## src/rtl/axi_lite_sram_if.sv

```systemverilog
// AXI4-Lite bus bundle between an AXI master and the SRAM bridge.
// Ports (signals):
//   AW: awaddr, awprot, awvalid / awready
//   W : wdata, wstrb, wvalid / wready
//   B : bresp, bvalid / bready
//   AR: araddr, arprot, arvalid / arready
//   R : rdata, rresp, rvalid / rready
// Modports: master (drives requests), slave (drives responses).
interface axi_lite_sram_if #(
  parameter int ADDR_WIDTH = 32,
  parameter int DATA_WIDTH = 32
);
  logic [ADDR_WIDTH-1:0]   awaddr;
  logic [2:0]              awprot;
  logic                    awvalid;
  logic                    awready;
  logic [DATA_WIDTH-1:0]   wdata;
  logic [DATA_WIDTH/8-1:0] wstrb;
  logic                    wvalid;
  logic                    wready;
  logic [1:0]              bresp;
  logic                    bvalid;
  logic                    bready;
  logic [ADDR_WIDTH-1:0]   araddr;
  logic [2:0]              arprot;
  logic                    arvalid;
  logic                    arready;
  logic [DATA_WIDTH-1:0]   rdata;
  logic [1:0]              rresp;
  logic                    rvalid;
  logic                    rready;

  modport master (
    output awaddr, awprot, awvalid, input awready,
    output wdata, wstrb, wvalid, input wready,
    input bresp, bvalid, output bready,
    output araddr, arprot, arvalid, input arready,
    input rdata, rresp, rvalid, output rready
  );

  modport slave (
    input awaddr, awprot, awvalid, output awready,
    input wdata, wstrb, wvalid, output wready,
    output bresp, bvalid, input bready,
    input araddr, arprot, arvalid, output arready,
    output rdata, rresp, rvalid, input rready
  );
endinterface

```

## src/rtl/axi_lite_sram_bridge.sv

```systemverilog
// AXI4-Lite slave to single-port synchronous SRAM bridge (1-cycle read latency).
// One transaction at a time; a pending write wins over a simultaneous read.
// Ports:
//   clk, rst      clock, synchronous active-high reset
//   axi           AXI4-Lite slave side (axi_lite_sram_if.slave)
//   mem_en/mem_we SRAM enable / write enable
//   mem_wstrb     SRAM byte write strobes
//   mem_addr      SRAM word address
//   mem_din       SRAM write data
//   mem_dout      SRAM read data (valid the cycle after mem_en)
// Build option: define AXI_SRAM_RANGE_CHECK_EN to answer SLVERR (without
// touching the SRAM) for addresses outside the SRAM inside the window.
// Without it the upper address bits alias and responses are always OKAY.
//
// state   | meaning
// IDLE    | accept AW/W independently, or AR when no write is pending
// WR_MEM  | one-cycle SRAM write
// WR_RESP | hold B response until bready
// RD_MEM  | SRAM read issued
// RD_CAP  | capture mem_dout into rdata
// RD_RESP | hold R response until rready
module axi_lite_sram_bridge #(
  parameter int ADDR_WIDTH     = 32,
  parameter int DATA_WIDTH     = 32,
  parameter int MEM_ADDR_WIDTH = 8,
  parameter int WINDOW_BITS    = 12
) (
  input  logic                      clk,
  input  logic                      rst,
  axi_lite_sram_if.slave            axi,
  output logic                      mem_en,
  output logic                      mem_we,
  output logic [DATA_WIDTH/8-1:0]   mem_wstrb,
  output logic [MEM_ADDR_WIDTH-1:0] mem_addr,
  output logic [DATA_WIDTH-1:0]     mem_din,
  input  logic [DATA_WIDTH-1:0]     mem_dout
);

  typedef enum logic [2:0] {IDLE, WR_MEM, WR_RESP, RD_MEM, RD_CAP, RD_RESP} state_t;

  localparam logic [1:0] RESP_OKAY   = 2'b00;
  localparam logic [1:0] RESP_SLVERR = 2'b10;

  state_t                  state, state_d;
  logic                    aw_held, w_held;
  logic [ADDR_WIDTH-1:0]   awaddr_q, araddr_q;
  logic [DATA_WIDTH-1:0]   wdata_q, rdata_q;
  logic [DATA_WIDTH/8-1:0] wstrb_q;
  logic                    aw_hs, w_hs, ar_hs;
  logic                    wr_oor, rd_oor;

`ifdef AXI_SRAM_RANGE_CHECK_EN
  assign wr_oor = |awaddr_q[WINDOW_BITS-1:MEM_ADDR_WIDTH+2];
  assign rd_oor = |araddr_q[WINDOW_BITS-1:MEM_ADDR_WIDTH+2];
`else
  assign wr_oor = 1'b0;
  assign rd_oor = 1'b0;
`endif

  // prot and the address bits outside the word index carry no meaning here
  logic unused_bits;
  assign unused_bits = ^{axi.awprot, axi.arprot, awaddr_q, araddr_q};

  assign axi.rdata = rdata_q;

  always_comb begin
    state_d     = state;
    axi.awready = 1'b0;
    axi.wready  = 1'b0;
    axi.arready = 1'b0;
    axi.bvalid  = 1'b0;
    axi.bresp   = RESP_OKAY;
    axi.rvalid  = 1'b0;
    axi.rresp   = RESP_OKAY;
    mem_en      = 1'b0;
    mem_we      = 1'b0;
    mem_wstrb   = '0;
    mem_addr    = '0;
    mem_din     = '0;
    case (state)
      IDLE: begin
        if (!rst) begin
          axi.awready = !aw_held;
          axi.wready  = !w_held;
          // any write activity blocks reads, so writes win ties
          axi.arready = !aw_held && !w_held && !axi.awvalid && !axi.wvalid;
        end
        if ((aw_held || aw_hs) && (w_held || w_hs)) state_d = WR_MEM;
        else if (ar_hs)                            state_d = RD_MEM;
      end
      WR_MEM: begin
        mem_en    = !wr_oor;
        mem_we    = !wr_oor;
        mem_addr  = awaddr_q[MEM_ADDR_WIDTH+1:2];
        mem_wstrb = wstrb_q;
        mem_din   = wdata_q;
        state_d   = WR_RESP;
      end
      WR_RESP: begin
        axi.bvalid = 1'b1;
        axi.bresp  = wr_oor ? RESP_SLVERR : RESP_OKAY;
        if (axi.bready) state_d = IDLE;
      end
      RD_MEM: begin
        mem_en   = !rd_oor;
        mem_addr = araddr_q[MEM_ADDR_WIDTH+1:2];
        state_d  = RD_CAP;
      end
      RD_CAP: state_d = RD_RESP;
      RD_RESP: begin
        axi.rvalid = 1'b1;
        axi.rresp  = rd_oor ? RESP_SLVERR : RESP_OKAY;
        if (axi.rready) state_d = IDLE;
      end
      default: state_d = IDLE;
    endcase
  end

  assign aw_hs = axi.awvalid && axi.awready;
  assign w_hs  = axi.wvalid && axi.wready;
  assign ar_hs = axi.arvalid && axi.arready;

  always_ff @(posedge clk) begin
    if (rst) begin
      state   <= IDLE;
      aw_held <= 1'b0;
      w_held  <= 1'b0;
      rdata_q <= '0;
    end else begin
      state <= state_d;
      if (aw_hs) begin
        awaddr_q <= axi.awaddr;
        aw_held  <= 1'b1;
      end
      if (w_hs) begin
        wdata_q <= axi.wdata;
        wstrb_q <= axi.wstrb;
        w_held  <= 1'b1;
      end
      if (ar_hs) araddr_q <= axi.araddr;
      if (state == RD_CAP) rdata_q <= rd_oor ? '0 : mem_dout;
      if (state == WR_RESP && axi.bready) begin
        aw_held <= 1'b0;
        w_held  <= 1'b0;
      end
    end
  end

endmodule

```

## src/flat_wrapper.sv

```systemverilog
// flat-port wrapper written by rule: the top's interface ports become plain ports
module axi_lite_sram_bridge_flat 
#(
  parameter int ADDR_WIDTH     = 32,
  parameter int DATA_WIDTH     = 32,
  parameter int MEM_ADDR_WIDTH = 8,
  parameter int WINDOW_BITS    = 12
)
  (clk, rst, mem_en, mem_we, mem_wstrb, mem_addr, mem_din, mem_dout, axi_awaddr, axi_awprot, axi_awvalid, axi_awready, axi_wdata, axi_wstrb, axi_wvalid, axi_wready, axi_bresp, axi_bvalid, axi_bready, axi_araddr, axi_arprot, axi_arvalid, axi_arready, axi_rdata, axi_rresp, axi_rvalid, axi_rready);
  axi_lite_sram_if #(.ADDR_WIDTH(ADDR_WIDTH), .DATA_WIDTH(DATA_WIDTH)) axi_i ();
  input  logic clk;
  input  logic rst;
  output logic mem_en;
  output logic mem_we;
  output logic [DATA_WIDTH/8-1:0] mem_wstrb;
  output logic [MEM_ADDR_WIDTH-1:0] mem_addr;
  output logic [DATA_WIDTH-1:0] mem_din;
  input  logic [DATA_WIDTH-1:0] mem_dout;
  input wire logic [$bits(axi_i.awaddr)-1:0] axi_awaddr;
  input wire logic [$bits(axi_i.awprot)-1:0] axi_awprot;
  input wire logic [$bits(axi_i.awvalid)-1:0] axi_awvalid;
  output wire logic [$bits(axi_i.awready)-1:0] axi_awready;
  input wire logic [$bits(axi_i.wdata)-1:0] axi_wdata;
  input wire logic [$bits(axi_i.wstrb)-1:0] axi_wstrb;
  input wire logic [$bits(axi_i.wvalid)-1:0] axi_wvalid;
  output wire logic [$bits(axi_i.wready)-1:0] axi_wready;
  output wire logic [$bits(axi_i.bresp)-1:0] axi_bresp;
  output wire logic [$bits(axi_i.bvalid)-1:0] axi_bvalid;
  input wire logic [$bits(axi_i.bready)-1:0] axi_bready;
  input wire logic [$bits(axi_i.araddr)-1:0] axi_araddr;
  input wire logic [$bits(axi_i.arprot)-1:0] axi_arprot;
  input wire logic [$bits(axi_i.arvalid)-1:0] axi_arvalid;
  output wire logic [$bits(axi_i.arready)-1:0] axi_arready;
  output wire logic [$bits(axi_i.rdata)-1:0] axi_rdata;
  output wire logic [$bits(axi_i.rresp)-1:0] axi_rresp;
  output wire logic [$bits(axi_i.rvalid)-1:0] axi_rvalid;
  input wire logic [$bits(axi_i.rready)-1:0] axi_rready;
  assign axi_i.awaddr = axi_awaddr;
  assign axi_i.awprot = axi_awprot;
  assign axi_i.awvalid = axi_awvalid;
  assign axi_awready = axi_i.awready;
  assign axi_i.wdata = axi_wdata;
  assign axi_i.wstrb = axi_wstrb;
  assign axi_i.wvalid = axi_wvalid;
  assign axi_wready = axi_i.wready;
  assign axi_bresp = axi_i.bresp;
  assign axi_bvalid = axi_i.bvalid;
  assign axi_i.bready = axi_bready;
  assign axi_i.araddr = axi_araddr;
  assign axi_i.arprot = axi_arprot;
  assign axi_i.arvalid = axi_arvalid;
  assign axi_arready = axi_i.arready;
  assign axi_rdata = axi_i.rdata;
  assign axi_rresp = axi_i.rresp;
  assign axi_rvalid = axi_i.rvalid;
  assign axi_i.rready = axi_rready;
  axi_lite_sram_bridge #(.ADDR_WIDTH(ADDR_WIDTH), .DATA_WIDTH(DATA_WIDTH), .MEM_ADDR_WIDTH(MEM_ADDR_WIDTH), .WINDOW_BITS(WINDOW_BITS)) u_core (.clk(clk), .rst(rst), .axi(axi_i), .mem_en(mem_en), .mem_we(mem_we), .mem_wstrb(mem_wstrb), .mem_addr(mem_addr), .mem_din(mem_din), .mem_dout(mem_dout));
endmodule
```

## config.mk

```make
export PLATFORM = ihp-sg13g2
export DESIGN_NAME = axi_lite_sram_bridge_flat
export DESIGN_NICKNAME = d
export VERILOG_FILES = /design/src/rtl/axi_lite_sram_if.sv /design/src/rtl/axi_lite_sram_bridge.sv /design/src/flat_wrapper.sv
export SDC_FILE = /design/constraint.sdc
export NUM_CORES = 1
export LEC_CHECK = 0
export BUFFER_PORTS_ARGS = -buffer_cell sg13g2_buf_2
export CAP_MARGIN = 20
export CELL_PAD_IN_SITES_DETAIL_PLACEMENT = 1
export CELL_PAD_IN_SITES_GLOBAL_PLACEMENT = 1
export CORE_MARGIN = 20
export CORE_UTILIZATION = 35
export CTS_CLUSTER_SIZE = 7
export DETAILED_ROUTE_END_ITERATION = 10
export PLACE_DENSITY = 0.77
export SETUP_SLACK_MARGIN = 0.15
export SLEW_MARGIN = 20
export SYNTH_ARGS = -nofsm -noshare
export SYNTH_HDL_FRONTEND = slang
export SYNTH_SLANG_ARGS = --single-unit
export TNS_END_PERCENT = 30
```

## constraint.sdc

```tcl
create_clock -name clk -period 1.3 [get_ports clk]
set_input_delay 0.065 -clock clk [delete_from_list [all_inputs] [get_ports clk]]
set_output_delay 0.065 -clock clk [all_outputs]
set_load 0.005 [all_outputs]
```

Word-level counts from Yosys, hierarchy flattened
Index checks and enable logic that the tools add are counted.
Cells by class
  eq/ne operators: 8
  multiplexer cells: 18
  bitwise logic cells: 1
  reduce and logical (&&, ||, !) cells: 21
Operator list (count)
  32-bit 2-to-1 mux: 1
  3-bit one-hot mux with 6 select lines: 1
  8-bit one-hot mux with 2 select lines: 1
  3-bit 2-to-1 mux: 4
  1-bit 2-to-1 mux: 10
  1-bit logical AND: 8
  3-bit by 2-bit == test with 1-bit output (second input constant): 2
  3-bit == test (second input constant): 2
  2-bit AND reduction: 3
  1-bit logical NOT: 4
  4-bit 2-to-1 mux: 1
  2-bit != test (second input constant): 2
  2-bit OR reduction: 2
  3-bit by 1-bit == test with 1-bit output (second input constant): 1
  3-bit logical NOT: 1
  3-bit by 1-bit != test with 1-bit output (second input constant): 1
  3-bit AND reduction: 1
  1-bit logical OR: 2
  1-bit NOT: 1
Word-level totals
  register bits after elaboration: 93
  input bits: 145
  output and inout port bits: 87
  logic and storage cells: 56

Depth between registers and ports, before layout
Gate-level depths: netlist (run 1).
  depth in word-level cells: 10
  depth in mapped cells: 7
  gate-level depth less buffers: 4

Least setup slack after synthesis (run 1)
Ideal clock, no wire load.
  kind: reg-to-reg
  start point: register u_core.state[0]
  end point: register u_core.w_held
  setup time: 138 ps
  data arrival time: 902 ps
  required time: 1162 ps
  slack: 260 ps
  cell stages (with the launch flop): 7
  path buffers: 2
  clock period less this slack: 1040 ps
  cells stage by stage: dfrbpq_1 > or4_1 > nor2_2 > nand2_2 > buf_8 > buf_8 > a221oi_1
Between the ends
  word-level cells in the longest chain between the ends: 3
  elaborated cells on any way between the ends: 6
  classes of those cells: eq/ne: 1; mux: 1; reduce/logical: 4
RTL lines
  start, declared: line axi_lite_sram_bridge.sv:44  | state_t state, state_d;
  start signal, assigned: line axi_lite_sram_bridge.sv:130  | state <= state_d;
  3-bit logical NOT: line axi_lite_sram_bridge.sv:80  | case (state)
  1-bit 2-to-1 mux: line axi_lite_sram_bridge.sv:80
  via axi_wready: line flat_wrapper.sv:26  | output wire logic [$bits(axi_i.wready)-1:0] axi_wready;
  1-bit logical AND: line axi_lite_sram_bridge.sv:120  | assign w_hs = axi.wvalid && axi.wready;
  end signal, assigned: line axi_lite_sram_bridge.sv:127  | w_held <= 1'b0;
  end signal, assigned: line axi_lite_sram_bridge.sv:138  | w_held <= 1'b1;
  end signal, assigned: line axi_lite_sram_bridge.sv:144  | w_held <= 1'b0;
  end, declared: line axi_lite_sram_bridge.sv:45  | logic aw_held, w_held;
The timed path passes the listed nets, and every way through them passes these cells.
A chain may end at the register's enable or synchronous reset.

Final worst setup path (run 1)
  start point: register u_core.state[2]
  end point: output mem_din[29]
Between the ends
  word-level cells in the longest chain between the ends: 2
RTL lines
  3-bit by 1-bit == test with 1-bit output: line axi_lite_sram_bridge.sv:80
  32-bit 2-to-1 mux: line axi_lite_sram_bridge.sv:80
  end, declared: line flat_wrapper.sv:17  | output logic [DATA_WIDTH-1:0] mem_din;
No other way between the ends.

==> impl_metrics.tcl, run 1 <==
set metrics [dict create \
    nNetsFinal 899 \
    fin_ws_ns 0.120 \
    coreArea_um2 20100 \
    r2r-start "u_core.state[2]" \
    worst_slew_pin_slew_ns 0.308 \
    drtIter0Drc 192 \
    path_clk_slew_ns 0.03 \
    synthCells 365 \
    grt_overflow 0 \
    cp-start-kind "register" \
    worstHoldPathType "input pin to register" \
    synth_top_area_frac 0.598 \
    final_common_cell "buf_2" \
    port_buffers 173 \
    tap_cells 0 \
    drv_fanout 1 \
    start_util 0.362 \
    cts.sinks 89 \
    status "complete, but fails checks" \
    hpwl_um 15300 \
    drc_errors 0 \
    hold_path_depth 3 \
    final_util 0.599 \
    critical_path_class "register to output pin" \
    wl_per_cell_um 30.5 \
    postRouteAntennaNets 0 \
    clock_latency_ns 0.30 \
    finalSetupViolCount 0 \
    min_to "u_core.aw_held" \
    r2r-end "u_core.araddr_q[4]" \
    cp.arrival_ns 1.12 \
    cp_cell_sequence "buf_8 -> nand2b_2 -> nor2_2 -> buf_8 -> buf_8 -> and2_1 -> buf_2" \
    fin_crit_ns 1.18 \
    cts_root_buffer "buf_8" \
    power_density_nw_per_um2 902 \
    antenna_cells 0 \
    crit_required_ns 1.24 \
    drt-pass1-iter-count 5 \
    clockBufferDepth 2 \
    hold_viol_final 0 \
    worstPathMaxFanout 7 \
    dpl_worst_slack_ns 0.0757 \
    end_kind "output pin" \
    cts_tree "done" \
    ys_ff_latch 89 \
    h-tree-depth 4 \
    relSlewSlack 0.877 \
    avgSynthCellArea_um2 20.0 \
    fin_setup_tns_ns 0 \
    placedInstanceArea_um2 9530 \
    die_area_um2 34000 \
    synth_largest_area_cell "dfrbpq_1" \
    whs_ns 0.129 \
    synth_area_um2 7290 \
    design_area_um2 12100 \
    fp.dieW_um 184 \
    violations "fanout limit" \
    critPathSlowestCell "dfrbpq_2" \
    layout_worst_path_cycle_share 0.908 \
    die_h_um 184 \
    rsz0062_at_grt "true" \
    drv_cap 0 \
    drive_above_1_share 0.296 \
    antenna_found_initial 0 \
    numCtsBuffers 17 \
    irDropWorstVdd_mv 13.6 \
    layout_common_cells "buf_2, tiehi, dlygate4sd3_1, dfrbpq_1, nand2_1" \
    clock_skew_ns 0.00594 \
    synthToLayoutAreaGrowth_pct 65.6 \
    critical_path.max_stage_delay_ns 0.19 \
    via_per_inst 5.13 \
    ys_warn_count 1 \
    finalMaxSlewViolations 0 \
    max_freq_ghz 0.847 \
    place_congestion 0.552 \
    crit_top_cell "buf_8" \
    yosysSeqAreaShare 0.598 \
    wirelength_um 23100 \
    vias 3890 \
    grt_max_degree 17 \
    row_count 37 \
    grt_pass1_vias 4139 \
    hold_path_startpoint "rst" \
    synth_cell_types 27 \
    synth_area_leaders "dfrbpq_1, mux2_1, nand2_1, a21oi_1, and2_1" \
    rrSetupSlack_ns 0.17 \
    leakagePower_uw 0.537 \
    reg2regPathDepth 4 \
    grt_usage 0.0909 \
    ioPinCount 232 \
    grt_pass1_wl_um 33400 \
]
-- synth_stat cells --
master,instances
dfrbpq_1,89
nand2_1,86
mux2_1,53
a21oi_1,40
and2_1,38
buf_1,18
nor2_1,5
a221oi_1,4
inv_1,4
nand2b_1,4
buf_2,3
buf_16,2
buf_4,2
buf_8,2
nand2_2,2
nor4_1,2
a22oi_1,1
nor2_2,1
nor2b_1,1
nor2b_2,1
nor3_1,1
o21ai_1,1
or2_1,1
or3_1,1
or4_1,1
tiehi,1
tielo,1
-- layout make-up --
cell class | count | area, um2
tie | 93 | 675
clock inverter | 7 | 38.1
multi-input combinational | 243 | 2580
timing repair buffer | 306 | 3640
fill | 1280 | 8070
clock buffer | 17 | 749
sequential | 89 | 4360
inverter | 4 | 21.8
-- registers in the layout (all words and copies together), names as in the netlist --
name and count:
u_core.aw_held 1, u_core.awaddr_q 8, u_core.araddr_q 8, u_core.wdata_q 32
u_core.wstrb_q 4, u_core.w_held 1, u_core.state 3, u_core.axi.rdata 32
-- power breakdown --
| group | total, uW | internal, uW | switching (uW) |
|---|---|---|---|
| sequential | 5290 | 4950 | 338 |
| clock | 2730 | 1860 | 874 |
| combinational | 2860 | 1680 | 1190 |
-- cell families after synthesis --
| kind of cell | share of synthesized area |
|---|---|
| DFF | 0.598 |
| AOI/OAI and AO/OA | 0.0605 |
| muxes | 0.132 |
| other | 0.00199 |
| and+or+nand+nor | 0.160 |
| buffers and inverters | 0.0476 |
-- metrics by stage --
| stage | cells | total power [uW] |
|---|---|---|
| after detailed placement | 641 | 7520 |
| after global placement | 641 | 7390 |
| after CTS | 752 | 10700 |
| final | 759 | 10900 |
| after floorplan | 456 | 6590 |
| after global routing | 759 | 11300 |
-- worst max-delay path: cells and delay by family (launching register included) --
family,cells,cell delay (ns)
DFF,1,0.19
and+or+nand+nor,3,0.26
buffers and inverters,4,0.36
-- routing by layer --
layer | GRT usage | vias up | wire length [um]
Metal1 | - | 1969 | -
Metal2 | 0.264 | 1844 | 14000
Metal3 | 0.115 | 75 | 8480
Metal4 | 0.00267 | 2 | 673
Metal5 | 0 | - | 14
-- what timing repair did --
item / CTS / global route
hold endpoints to repair: 87 / 1
pin swaps: 1 / 3
gates resized for setup: 31 / 12
endpoints found under the setup margin: 95 / 120
hold buffers: 86 / 1
setup buffers: 1 / 6
-- worst max path at each step --
stage | startpoint | endpoint | depth (start not counted)
after floorplan | u_core.state[0] | u_core.w_held | 6
after global placement | u_core.state[1] | u_core.axi.rdata[10] | 6
after detailed placement | u_core.state[1] | u_core.axi.rdata[3] | 6
after CTS | u_core.state[2] | mem_din[22] | 7
after global routing | u_core.state[2] | axi_bvalid | 4
final | u_core.state[2] | mem_din[29] | 7
Note: power is estimated with default switching activity, not from simulation.
==> run 2, diff against run 1 <==
--- a/config.mk
+++ b/config.mk
@@ -5,6 +5,7 @@
 export SDC_FILE = /design/constraint.sdc
 export NUM_CORES = 1
 export LEC_CHECK = 0
+export ABC_AREA = 1
 export BUFFER_PORTS_ARGS = -buffer_cell sg13g2_buf_2
 export CAP_MARGIN = 20
 export CELL_PAD_IN_SITES_DETAIL_PLACEMENT = 1
==> run 2 against run 1 <==
The run still ends with fanout limit unresolved; clock power barely moved; hold slack worse by 0.096 ns; routed wire length fell by 8.3%; via count fell by 3.8%; synthesized area down 0.40%; largest power group unchanged.
==> impl_metrics.tcl, run 2 <==
set metrics [dict create \
    yosysMostFrequentCell "dfrbpq_1" \
    dpl_worst_slack_ns 0.0465 \
    nNetsFinal 928 \
    h-tree-depth 4 \
    via_per_inst 4.75 \
    grt_max_degree 17 \
    dr_wl_metal4_um 176 \
    rsz0062_at_grt "true" \
    grt_overflow 0 \
    fin_ws_ns 0.0999 \
    clockBufferDepth 2 \
    critical_path.max_stage_delay_ns 0.20 \
    grt_usage 0.0822 \
    layout_worst_path_cycle_share 0.923 \
    ioPinCount 232 \
    antenna_found_initial 0 \
    clock_skew_ns 0.00262 \
    finalPower_uw 10600 \
    cp_cell_sequence "nor2_2 -> nand3_1 -> nor2b_2 -> buf_1 -> nand2_2 -> buf_8 -> buf_4 -> mux2_1" \
    cp.arrival_ns 1.37 \
    row_count 37 \
    relSlewSlack 0.901 \
    seq_area_um2 4360 \
    fin_cells 788 \
    wl_per_cell_um 26.9 \
    critical_path_class "register to register" \
    drc_errors 0 \
    path_clk_slew_ns 0.03 \
    finalMaxSlewViolations 0 \
    routed-wl-metal3_um 7920 \
    drive_above_1_share 0.310 \
    tap_cells 0 \
    n_fill_cell 1281 \
    synth_xor_xnor_area_share 0 \
    coreArea_um2 20100 \
    fin_setup_tns_ns 0 \
    path_delay_family "simple AND/OR/NAND/NOR gates" \
    drv_cap 0 \
    worstHoldPathType "input pin to register" \
    critPathSlowestCell "dfrbpq_2" \
    end_kind "register" \
    synth_cell_types 23 \
    grt_pass1_wl_um 30700 \
    path_buf_inv 3 \
    synth_flop_cell "dfrbpq_1" \
    postRouteAntennaNets 0 \
    synth-compound-area-share 0.113 \
    fp.dieW_um 184 \
    max_freq_ghz 0.833 \
    synth_area_um2 7260 \
    antenna_cells 0 \
    synth.area.mux_share 0.110 \
    synth_comb_area_leader "compound AO/OA/AOI/OAI gates" \
    crit_required_ns 1.47 \
    hpwl_um 14900 \
    placed_cells 658 \
    start_util 0.362 \
    cts_root_buffer "buf_8" \
    die_area_um2 33900 \
    synthSimpleGateAreaFrac 0.0908 \
    ys_warn_count 1 \
    synthCells 377 \
    place_congestion 0.585 \
    drt-metal2-wl_um 13100 \
    synth_area_leaders "dfrbpq_1, mux2_1, a21oi_1, o21ai_1, nor2b_1" \
    finalSetupViolCount 0 \
    hold_path_startpoint "mem_dout[29]" \
    status "complete, but fails checks" \
    synth_top_area_frac 0.601 \
    cp-start-kind "register" \
    violations "fanout limit" \
    irDropWorstVdd_mv 10.1 \
    wirelength_um 21200 \
    cts.sinks 89 \
    numCtsBuffers 17 \
    ys_ff_latch 89 \
    clock_latency_ns 0.29 \
    drtIter0Drc 130 \
    placedInstanceArea_um2 9490 \
    leakagePower_uw 0.527 \
    layout_common_cells "buf_2, tiehi, dfrbpq_1" \
    drt-pass1-iter-count 4 \
    synth_common_cells "dfrbpq_1, inv_1, a21oi_1, mux2_1, o21ai_1" \
    synthToLayoutAreaGrowth_pct 67.6 \
    grt_pass1_vias 4107 \
    fin_crit_ns 1.20 \
    crit_start "u_core.state[0]" \
    drv_fanout 1 \
    yosysSeqAreaShare 0.601 \
    worst_slew_pin_slew_ns 0.249 \
    vias 3741 \
    synth_largest_area_cell "dfrbpq_1" \
    worstPathMaxFanout 7 \
    port_buffers 173 \
    die_h_um 184 \
    power_density_nw_per_um2 870 \
    final_common_cell "buf_2" \
    hold_viol_final 0 \
    r2r-start "u_core.state[0]" \
    multi_input_area_um2 2360 \
    cts_tree "done" \
    design_area_um2 12200 \
    avgSynthCellArea_um2 19.3 \
]
run 2: cell types whose count changed after synthesis, sizes merged, moves of 4 or more:
cell	before	now
a21oi	40	45
a221oi	4	0
and2	38	2
inv	4	51
mux2	53	44
nand2	88	17
nor2	6	13
nor2b	2	38
o21ai	1	44
run 2: path summary, 6_finish.rpt:
| check | endpoint | slack (ns) | cells after the start |
|---|---|---|---|
| setup / recovery | u_core.wdata_q[6] | 0.1 | 8 |
| hold / removal | u_core.axi.rdata[29] | 0.03 | 3 |
| setup reg to reg | u_core.wdata_q[6] | 0.1 | 8 |
| hold reg to reg | u_core.axi.rdata[16] | 0.29 | 2 |
run 2: worst reg2reg max path, delay by kind of cell, from the launching register on:
kind          cells  stage delay, ns
mux               1            0.14
buf+inv           3            0.30
simple gates      4            0.42
flops             1            0.20
run 2: logic make-up after synthesis:
logic type,count (synthesis)
AO/OA/AOI/OAI,90
buffers and inverters,75
flip-flops,89
multiplexers,44
other,2
AND/OR/NAND/NOR,77
run 2: per-layer routing:
metal	up-vias	track usage	share of wire
Metal1	2025	-	-
Metal3	26	0.110	0.37
Metal4	0	0	0.0083
Metal5	-	0	0
Metal2	1690	0.234	0.62
run 2: repair_timing:
| action | 4_1_cts | 5_1_grt |
|---|---|---|
| endpoints found under the setup margin | 87 | 110 |
| pin swaps | 5 | 7 |
| gates resized for setup | 30 | 33 |
| setup buffers | 10 | 13 |
| hold buffers | 83 | 0 |
| hold endpoints to repair | 84 | 0 |
run 2: through the flow:
stage,util,hold slack [ns]
6_report,0.606,0.0332
5_1_grt,0.606,0.0220
4_1_cts,0.590,0.00598
3_5_place_dp,0.473,0.243
3_3_place_gp,0.473,0.232
2_1_floorplan,-,0.118
run 2: where the power goes:
| part | internal [uW] | switching [uW] | total, uW |
|---|---|---|---|
| sequential | 4950 | 303 | 5250 |
| clock | 1860 | 846 | 2700 |
| combinational | 1640 | 989 | 2630 |
| total | 8450 | 2140 | 10600 |
run 2: final cells by class:
type	instances	share of cell area
multi-input combinational	211	0.194
tie	93	0.0555
clock buffer	17	0.0616
clock inverter	7	0.00313
inverter	51	0.0239
timing repair buffer	320	0.303
sequential	89	0.359
